<file path="src/rtl/serial_addsub.sv">
// Bit-serial adder/subtractor. It processes WIDTH-bit operands LSB-first, one bit per
// clock, through a single full-adder/full-subtractor slice.
// Optional build macro: SERIAL_ADDSUB_OVF_EN adds an 'ovf' output that flags
// signed two's-complement overflow.
//
// state  | meaning
// -------+---------------------------------------------------------------
// S_IDLE | waiting for start; result/cout hold the last operation
// S_RUN  | one result bit per clock, LSB first; busy=1
// S_DONE | result/cout final; done=1 for this cycle only; start accepted
module serial_addsub #(
    parameter int WIDTH = 8
) (
    input  logic             clk,
    input  logic             rst_n,
    input  logic             start,
    input  logic             mode,
    input  logic [WIDTH-1:0] a,
    input  logic [WIDTH-1:0] b,
    output logic             busy,
    output logic             done,
    output logic [WIDTH-1:0] result,
`ifdef SERIAL_ADDSUB_OVF_EN
    output logic             ovf,
`endif
    output logic             cout
);

    localparam int CW = $clog2(WIDTH);
    localparam logic [CW-1:0] LAST = CW'(WIDTH - 1);

    typedef enum logic [1:0] {
        S_IDLE,
        S_RUN,
        S_DONE
    } state_t;

    state_t         state;
    state_t         state_nxt;
    logic [WIDTH-1:0] sh_a;
    logic [WIDTH-1:0] sh_b;
    logic           mode_r;
    logic           cb;
    logic [CW-1:0]  cnt;

    logic           ai;
    logic           bi;
    logic           s;
    logic           cb_nxt;
    logic           accept;
    logic           last_bit;

    // One full-adder / full-subtractor slice working on the current operand LSBs.
    always_comb begin
        ai       = sh_a[0];
        bi       = sh_b[0];
        s        = ai ^ bi ^ cb;
        cb_nxt   = mode_r ? ((~ai & bi) | (~(ai ^ bi) & cb))
                          : ((ai & bi) | (ai & cb) | (bi & cb));
        accept   = start && (state != S_RUN);
        last_bit = (state == S_RUN) && (cnt == LAST);
    end

    // State register.
    always_ff @(posedge clk or negedge rst_n) begin
        if (!rst_n) begin
            state <= S_IDLE;
        end else begin
            state <= state_nxt;
        end
    end

    // Next-state logic and the handshake outputs.
    always_comb begin
        state_nxt = state;
        busy      = 1'b0;
        done      = 1'b0;
        case (state)
            S_IDLE: begin
                if (start) state_nxt = S_RUN;
            end
            S_RUN: begin
                busy = 1'b1;
                if (cnt == LAST) state_nxt = S_DONE;
            end
            S_DONE: begin
                done      = 1'b1;
                state_nxt = start ? S_RUN : S_IDLE;
            end
            default: state_nxt = S_IDLE;
        endcase
    end

    // Operand capture, then shift the operands and the result one bit per clock.
    // Stale result bits from the previous operation shift out as the new bits shift in.
    always_ff @(posedge clk or negedge rst_n) begin
        if (!rst_n) begin
            sh_a   <= '0;
            sh_b   <= '0;
            mode_r <= 1'b0;
            cb     <= 1'b0;
            cnt    <= '0;
            result <= '0;
            cout   <= 1'b0;
`ifdef SERIAL_ADDSUB_OVF_EN
            ovf    <= 1'b0;
`endif
        end else if (accept) begin
            sh_a   <= a;
            sh_b   <= b;
            mode_r <= mode;
            cb     <= 1'b0;
            cnt    <= '0;
`ifdef SERIAL_ADDSUB_OVF_EN
            ovf    <= 1'b0;
`endif
        end else if (state == S_RUN) begin
            sh_a   <= sh_a >> 1;
            sh_b   <= sh_b >> 1;
            result <= {s, result[WIDTH-1:1]};
            cb     <= cb_nxt;
            cnt    <= cnt + CW'(1);
            if (last_bit) begin
                cout <= cb_nxt;
`ifdef SERIAL_ADDSUB_OVF_EN
                // At the last bit, ai and bi are the operand signs and s is the result sign.
                ovf  <= mode_r ? ((ai != bi) && (s != ai))
                               : ((ai == bi) && (s != ai));
`endif
            end
        end
    end

endmodule
</file>
<file path="config.mk">
export PLATFORM = asap7
export DESIGN_NAME = serial_addsub
export DESIGN_NICKNAME = d
export VERILOG_FILES = /design/src/rtl/serial_addsub.sv
export SDC_FILE = /design/constraint.sdc
export NUM_CORES = 1
export LEC_CHECK = 0
export ABC_AREA = 1
export BUFFER_PORTS_ARGS = -buffer_cell BUFx4_ASAP7_75t_R
export CAP_MARGIN = 10
export CORE_AREA = 1 1 8 8.2
export CORNER = TC
export CTS_CLUSTER_SIZE = 40
export DETAILED_ROUTE_END_ITERATION = 6
export DIE_AREA = 0 0 9 9.2
export PLACE_DENSITY = 0.79
export SETUP_SLACK_MARGIN = 20.0
export SLEW_MARGIN = 20
export SYNTH_ARGS = -nofsm -noshare
export SYNTH_HDL_FRONTEND = slang
export SYNTH_SLANG_ARGS = --single-unit
</file>
<file path="constraint.sdc">
# times in ps, capacitances in fF
create_clock -name clk -period 310 [get_ports clk]
set_input_delay 62 -clock clk [delete_from_list [all_inputs] [get_ports clk]]
set_output_delay 62 -clock clk [all_outputs]
set_load 0.5 [all_outputs]
</file>
# Word-level counts from Yosys, hierarchy flattened
# Cells that the tools add are included.
# word_totals
elab_cells,50
register_bits,32
out_inout_bits,11
inputBits,20
# op_classes
reduce_logical,7
n_addsub,1
n_eq_ne,6
muxes,15
n_bitwise,13
# op_table
cell,count
8-bit two-way mux,4
1-bit two-way mux,6
3-bit two-way mux,2
2-bit case mux with 3 select lines,1
1-bit AND,5
2-bit two-way mux,2
"2-bit by 1-bit inequality test with 1-bit output, second input constant",2
2-bit AND reduction,2
"3-bit by 1-bit adder with 3-bit output, second input constant",1
"3-bit equality test, second input constant",1
1-bit NOT,3
1-bit bitwise OR,3
3-bit AND reduction,1
"2-bit by 1-bit equality test with 1-bit output, second input constant",1
"2-bit equality test, second input constant",1
1-bit logical AND,2
2-bit zero test,1
"2-bit inequality test, second input constant",1
2-bit nonzero test,1
1-bit bitwise XOR,2

# Longest topological paths before layout
# Gate-level depths: netlist of the first run.
# depth
word_depth,7
mapped_depth,6
ltp_nobuf,4

# Least setup slack after synthesis of the first run
# No wires, ideal clock.
# synth_path
path_type,flip-flop to flip-flop
startpoint,register state[0]
endpoint,register sh_b[1]
t_arrival_ps,202.2
setup_slack_ps,81.8
period_less_slack_ps,228.2
n_path_buf,1
required_time_ps,284.0
setup_time_ps,26.0
stages_incl_launch_ff,6
cell_sequence,DFFASRHQNx1 > INVx4 > AOI21x1 > BUFx12f > NAND2x2 > NAND3x2
# synth_via
elab_chain_len,3
word_cells_on_any_way,5
cone_classes,eq/ne: 2; mux: 1; reduce/logical: 2
# synth_lines
element,line_no,rtl
"start, declared",38,state_t state;
"start signal, assigned",69,state <= state_nxt;
2-bit by 1-bit inequality test with 1-bit output,60,accept = start && (state != S_RUN);
1-bit logical AND,60,
8-bit two-way mux / 2-bit nonzero test (equally long branches),n/a,
"end signal, assigned",119,sh_b <= sh_b >> 1;
"end, declared",41,logic [WIDTH-1:0] sh_b;
# Several ways; a longest one is shown, not always the timed one.
# A chain may end at the register's enable or synchronous reset.

# Worst setup path after layout of the first run
# layout_path
startpoint,register state[0]
endpoint,output port done
# layout_via
elab_chain_len,2
# layout_lines
element,line_no,rtl
2-bit equality test,78,case (state)
1-bit two-way mux,78,
"end, declared",21,"output logic done,"
# No other way between the ends.

==> out/metrics.yaml, run 1 <==
outcome: "complete, no violations"
nNetsFinal: 267
path_max_fanout: 5
ff2ff_setup_slack_ps: 80
clkTransAtPathRegs_ps: 32
multi_input_area_um2: 12.2
cp-start-kind: "flip-flop"
area_delta_synth_final_pct: 25.5
worstPathArrival_ps: 197
die_h_um: 9.20
first_global_vias: 1611
drv_cap: 0
antenna_left: 0
crit_chain: "INVx4 > NOR2x1 > BUFx4"
critPathMaxStageDelay_ps: 83
period_minus_slack_ps: 259
synth_area_um2: 26.7
post-route-util_pct: 68.5
grt_usage_pct: 6.42
finalSetupViolations: 0
vias_per_cell: 5.27
rsz0062_at_grt: "no"
io_buffers: 30
p_clk_share_pct: 14.7
wl_per_cell_um: 1.28
min_path_type: "input pin to asynchronous set/reset pin"
syn_inst: 177
period_share_pct: 83.7
globalplace.congestion: 0.511
core_area_um2: 48.9
htreeDepth: 2
seqPwrFrac_pct: 33.7
cts.path.max_buffers: 2
stdcell_area_um2: 33.5
p_comb_share_pct: 51.5
clock_latency_ps: 51
gr-total-overflow: 0
criticalPathCategory: "flip-flop to output pin"
synth-seq-cells: 32
p_sw_share_pct: 39.7
regToRegEndpoint: "sh_b[1]$_DFFE_PN0P_"
r2r_start: "state[0]$_DFFE_PN0P_"
hold_buffers: 0
io_pins: 31
drc: 0
clock.fmax_mhz: 3850
cts_tree: "built"
slew_violations: 0
drive_gt1_share_pct: 27.4
p_leak_nw: 21.6
syn_avg_cell_area_um2: 0.151
root_buffer: "BUFx2"
timing.final.hold_violations: 0
grt_max_degree: 33
p_sw_w: 0.000256
num_antenna_cells: 0
p_int_w: 0.000390
ir_drop_v: 0.00385
grt_pass1_wl_um: 675
finalClockSkew_ps: 4.50
setup_tns_ps: 0
ff_latch_area_um2: 12.1
tightest_slew_ps: 90.2
numCtsBuffers: 5
vias: 1581
cp_slowest_cell: "DFFASRHQNx1"
routed_wl_um: 384
fp.dieW_um: 9
rows: 26
initial_core_util_pct: 54.6
synthDistinctLibCells: 24
worst_ep_required_time_ps: 248
reg2reg_depth: 5
seq_area_frac_synth_pct: 45.5
dpl_cell_area_um2: 32.2
die_area_um2: 82.8
power.density_mw_per_mm2: 19300
drtPass1Iterations: 2
num-fill-cells: 290
dpl.hpwl_um: 296
yosysWarnings: 1
p_total_w: 0.000646
slew_headroom_pct: 71.8
cts-resized-gates: 0
drt_iter0_markers: 12
cp-end-kind: "output pin"
clock-sinks: 32
[timing repair]
item / CTS / global route
endpoints found under the hold margin: 0 / 0
setup endpoints to repair: 1 / 1
cloned: 0 / 0
setup buffers: 1 / 3
pin swaps: 0 / 1
[Yosys cell counts]
master       instances  share of area [%]
NAND2x1             45                 15
DFFASRHQNx1         32                 45
INVx1               30                4.9
NOR2x1              12                3.9
NAND3x1              9                5.4
AO21x1               7                2.3
NAND2x2              7                3.8
NAND3x2              6                6.6
OAI21x1              6                2.6
AOI21x1              5                2.2
AO22x2               2                1.1
BUFx6f               2                1.1
OR3x1                2               0.66
XOR2x2               2                1.2
AND2x2               1               0.33
BUFx12f              1               0.98
BUFx2                1               0.27
BUFx3                1               0.33
BUFx4f               1               0.44
INVx2                1               0.22
INVx4                1               0.33
NOR2x2               1               0.55
OA21x2               1               0.38
TIEHIx1              1               0.16
[layout make-up]
class,instances,share of cell area (%)
clock buffers,8,2.83
flip-flops and latches,32,36.2
multi-input cells,106,36.5
repair buffers,38,11.4
tie cells,32,4.18
well taps,52,4.53
inverters,32,4.35
[worst max path at each step]
stage,depth (start not counted),slack (ps),start,endpoint
floorplan,5,82,state[0]$_DFFE_PN0P_,sh_b[1]$_DFFE_PN0P_
global placement,5,66,state[1]$_DFFE_PN0P_,cnt[1]$_DFFE_PN0P_
detailed placement,5,61,state[1]$_DFFE_PN0P_,cnt[1]$_DFFE_PN0P_
CTS,2,23,state[0]$_DFFE_PN0P_,busy
global route,3,39,state[0]$_DFFE_PN0P_,done
finish,3,51,state[0]$_DFFE_PN0P_,done
[registers in the layout, summed over array words and instances (netlist names)]
signal and count:
mode_r 1, cnt 3, sh_b 8, result 8, cout 1, state 2
sh_a 8, cb 1
[power by group through the flow]
stage	Sequential (W)	Clock, W	Combinational, W
floorplan	0.000218	0	0.000273
global placement	0.000222	0	0.000319
detailed placement	0.000223	0	0.000324
CTS	0.000218	0.0000963	0.000327
global route	0.000221	0.000101	0.000351
finish	0.000218	0.0000951	0.000333
[logic make-up after synthesis]
family / after synthesis / synth area share (%)
flip-flops: 32 / 45.5
buffers and inverters: 38 / 8.58
AO/OA/AOI/OAI: 21 / 8.58
XOR/XNOR: 2 / 1.20
AND/OR/NAND/NOR: 83 / 36.0
other: 1 / 0.164
[stage by stage]
step           worst slack, ps  hold slack, ps  cells
6_report                  50.5            17.2    300
3_3_place_gp              66.1            60.7    288
3_5_place_dp              61.2            62.2    288
2_1_floorplan             81.8            40.8    208
4_1_cts                   23.2            18.8    297
5_1_grt                   39.2            16.7    300
[metal layers]
layer  up-vias  routed length (µm)  GRT usage (%)  share of wire, %
M6           0                   0              0                 0
M1         633                   -              -                 -
M3          58                 192           12.6                50
M4          20                  28           2.81               7.3
M2         870                 143           13.5                37
M7           -                   0              0                 0
M5           0                  20           2.69               5.2
[worst max-delay path: cells and delay by family (launching register included)]
family                 cells  cell delay [ps]
DFF                        1               83
buffers and inverters      2               50
and+or+nand+nor            1               14
[layout by cell type, fill, tap and decap left out, drive strengths merged]
master	n
AO21	7
OR3	2
OA21	1
NAND2	52
AND2	1
BUF	46
DFFASRHQN	32
TIEHI	32
INV	32
NOR2	13
OAI21	6
AOI21	5
NAND3	15
AO22	2
XOR2	2
Note: power is estimated with default switching activity, not from simulation.
==> run 2: changes to the inputs <==
==> constraint.sdc (replaced) <==
# times in ps, capacitances in fF
create_clock -name clk -period 250 [get_ports clk]
set_input_delay 50 -clock clk [delete_from_list [all_inputs] [get_ports clk]]
set_output_delay 50 -clock clk [all_outputs]
set_load 0.5 [all_outputs]
==> out/metrics.yaml, run 2 (same netlist as run 1, synthesis figures left out) <==
outcome: "complete, no violations"
setup_tns_ps: 0  # unchanged
die_area_um2: 82.8  # unchanged
io_pins: 31  # unchanged
wl_per_cell_um: 1.35  # +5.7%
worst_ep_required_time_ps: 282  # +34 ps
io_buffers: 30  # unchanged
p_int_w: 0.000491  # +26%
first_global_vias: 1675  # +4.0%
reg2reg_depth: 6  # +1
tightest_slew_ps: 82.6  # -7.57 ps
drtPass1Iterations: 2  # unchanged
ir_drop_v: 0.00569  # +48%
min_path_type: "input pin to asynchronous set/reset pin"
grtUsagem4_pct: 3.32  # +0.51 points
grt_pass1_wl_um: 708  # +4.9%
criticalPathCategory: "flip-flop to flip-flop"
place_inst: 289  # +0.35%
drv_cap: 0  # unchanged
post-route-util_pct: 69.9  # +1.5 points
reg_top3: "result (8), sh_a (8), sh_b (8)"
period_minus_slack_ps: 227
rows: 26  # unchanged
globalplace.congestion: 0.513  # +0.35%
top_usage_layer: "M2"
p_sw_w: 0.000325  # +27%
final_common_cell: "NAND2x1"
p_clk_share_pct: 11.6  # -3.1 points
fp.dieW_um: 9  # unchanged
clock.fmax_mhz: 4400
grt_max_degree: 33  # unchanged
worst_slack_ps: 22.9  # -27.6 ps
finalClockSkew_ps: 4.36  # -0.145 ps
core_area_um2: 48.9  # unchanged
vias_per_cell: 5.38  # +2.1%
hold_buffers: 0  # unchanged
area_delta_synth_final_pct: 28.2
stdcell_area_um2: 34.2  # +2.1%
seqPwrFrac_pct: 32.8  # -0.9 points
p_sw_share_pct: 39.8  # +0.16 points
cp-start-kind: "flip-flop"
dpl.hpwl_um: 305  # +3.2%
clkTransAtPathRegs_ps: 29  # -2 ps
num-fill-cells: 266  # -8.3%
path_max_fanout: 15  # +10
numCtsBuffers: 5  # unchanged
clock_latency_ps: 51  # about the same
drive_gt1_share_pct: 29.5  # +2.1 points
grt_usage_pct: 6.72  # +0.30 points
period_share_pct: 90.8
p_comb_share_pct: 55.6  # +4.1 points
rsz0062_at_grt: "yes"
dpl_cell_area_um2: 32.4  # +0.63%
routed_wl_um: 414  # +7.8%
p_leak_nw: 22.8  # +5.6%
htreeDepth: 2  # unchanged
die_h_um: 9.20  # unchanged
root_buffer: "BUFx2"
slew_headroom_pct: 74.2  # +2.4 points
clock-sinks: 32  # unchanged
gr-total-overflow: 0  # unchanged
slew_violations: 0  # unchanged
vias: 1646  # +4.1%
drt_iter0_markers: 5  # -7
pre_cts_ws_ps: 32.0  # -29.1 ps
initial_core_util_pct: 54.6  # unchanged
worstPathArrival_ps: 259  # +61 ps
antenna_left: 0  # unchanged
grt_use_m3_pct: 13.2  # +0.60 points
finalSetupViolations: 0  # unchanged
num_antenna_cells: 0  # unchanged
instances_no_fill: 306  # +2.0%
power.density_mw_per_mm2: 23900  # +24%
cp-end-kind: "flip-flop"
cts_tree: "built"
final_cell_mix: "NAND2x1 (45), DFFASRHQNx1 (32), TIEHIx1 (32), INVx1 (30), BUFx4 (29)"
drc: 0  # unchanged
nNetsFinal: 274  # +2.6%
m2_usage_pct: 14.2  # +0.72 points
cts.path.max_buffers: 2  # unchanged
timing.final.hold_violations: 0  # unchanged
## run 2: metrics by stage
stage | power (W) | hold WS (ps)
2_1_floorplan | 0.000608 | 28.8
3_3_place_gp | 0.000682 | 60.7
3_5_place_dp | 0.000689 | 60.7
4_1_cts | 0.000795 | 8.64
5_1_grt | 0.000849 | 5.54
6_report | 0.000816 | 7.02
## run 2: per-layer routing
layer	up-vias	routed length [µm]
M5	0	20
M7	-	0
M1	646	-
M6	0	0
M3	88	211
M4	22	44
M2	890	138
## run 2: path summary, 6_finish.rpt
check                                           from               endpoint  slack, ps
worst max-delay path            state[1]$_DFFE_PN0P_    sh_b[1]$_DFFE_PN0P_         23
worst min-delay path                           rst_n    sh_a[6]$_DFFE_PN0P_          7
worst max register to register  state[1]$_DFFE_PN0P_    sh_b[1]$_DFFE_PN0P_         23
worst min register to register    mode_r$_DFFE_PN0P_     mode_r$_DFFE_PN0P_         61
max in group asynchronous                      rst_n  result[4]$_DFFE_PN0P_        214
min in group clk                                b[7]    sh_b[7]$_DFFE_PN0P_         21
## run 2: power by group through the flow
stage | logic (W) | clock network (W) | registers [W]
2_1_floorplan | 0.000338 | 0 | 0.000270
3_3_place_gp | 0.000407 | 0 | 0.000275
3_5_place_dp | 0.000413 | 0 | 0.000276
4_1_cts | 0.000429 | 0.0000965 | 0.000269
5_1_grt | 0.000477 | 0.000101 | 0.000271
6_report | 0.000454 | 0.0000948 | 0.000268
## run 2: cell type report
class / count / area (µm²) / area share, %
Tap cell: 52 / 1.52 / 4.43
Tie cell: 32 / 1.40 / 4.09
Multi-Input combinational cell: 106 / 12.3 / 35.9
Inverter: 32 / 1.46 / 4.26
Sequential cell: 32 / 12.1 / 35.5
Timing Repair Buffer: 45 / 4.71 / 13.8
Clock buffer: 7 / 0.714 / 2.09
## run 2: worst max-delay path, cell delays in order, from the launching register on
cell	delay [ps]
DFFASRHQNx1	70
BUFx3	28
BUFx3	23
AOI21x1	17
BUFx6f	30
NAND2x1	20
NAND3x2	17
## run 2: timing repair
item | CTS | global route
setup buffers | 5 | 5
pin swaps | 2 | 2
resized for setup | 1 | 3
setup endpoints to repair | 2 | 5
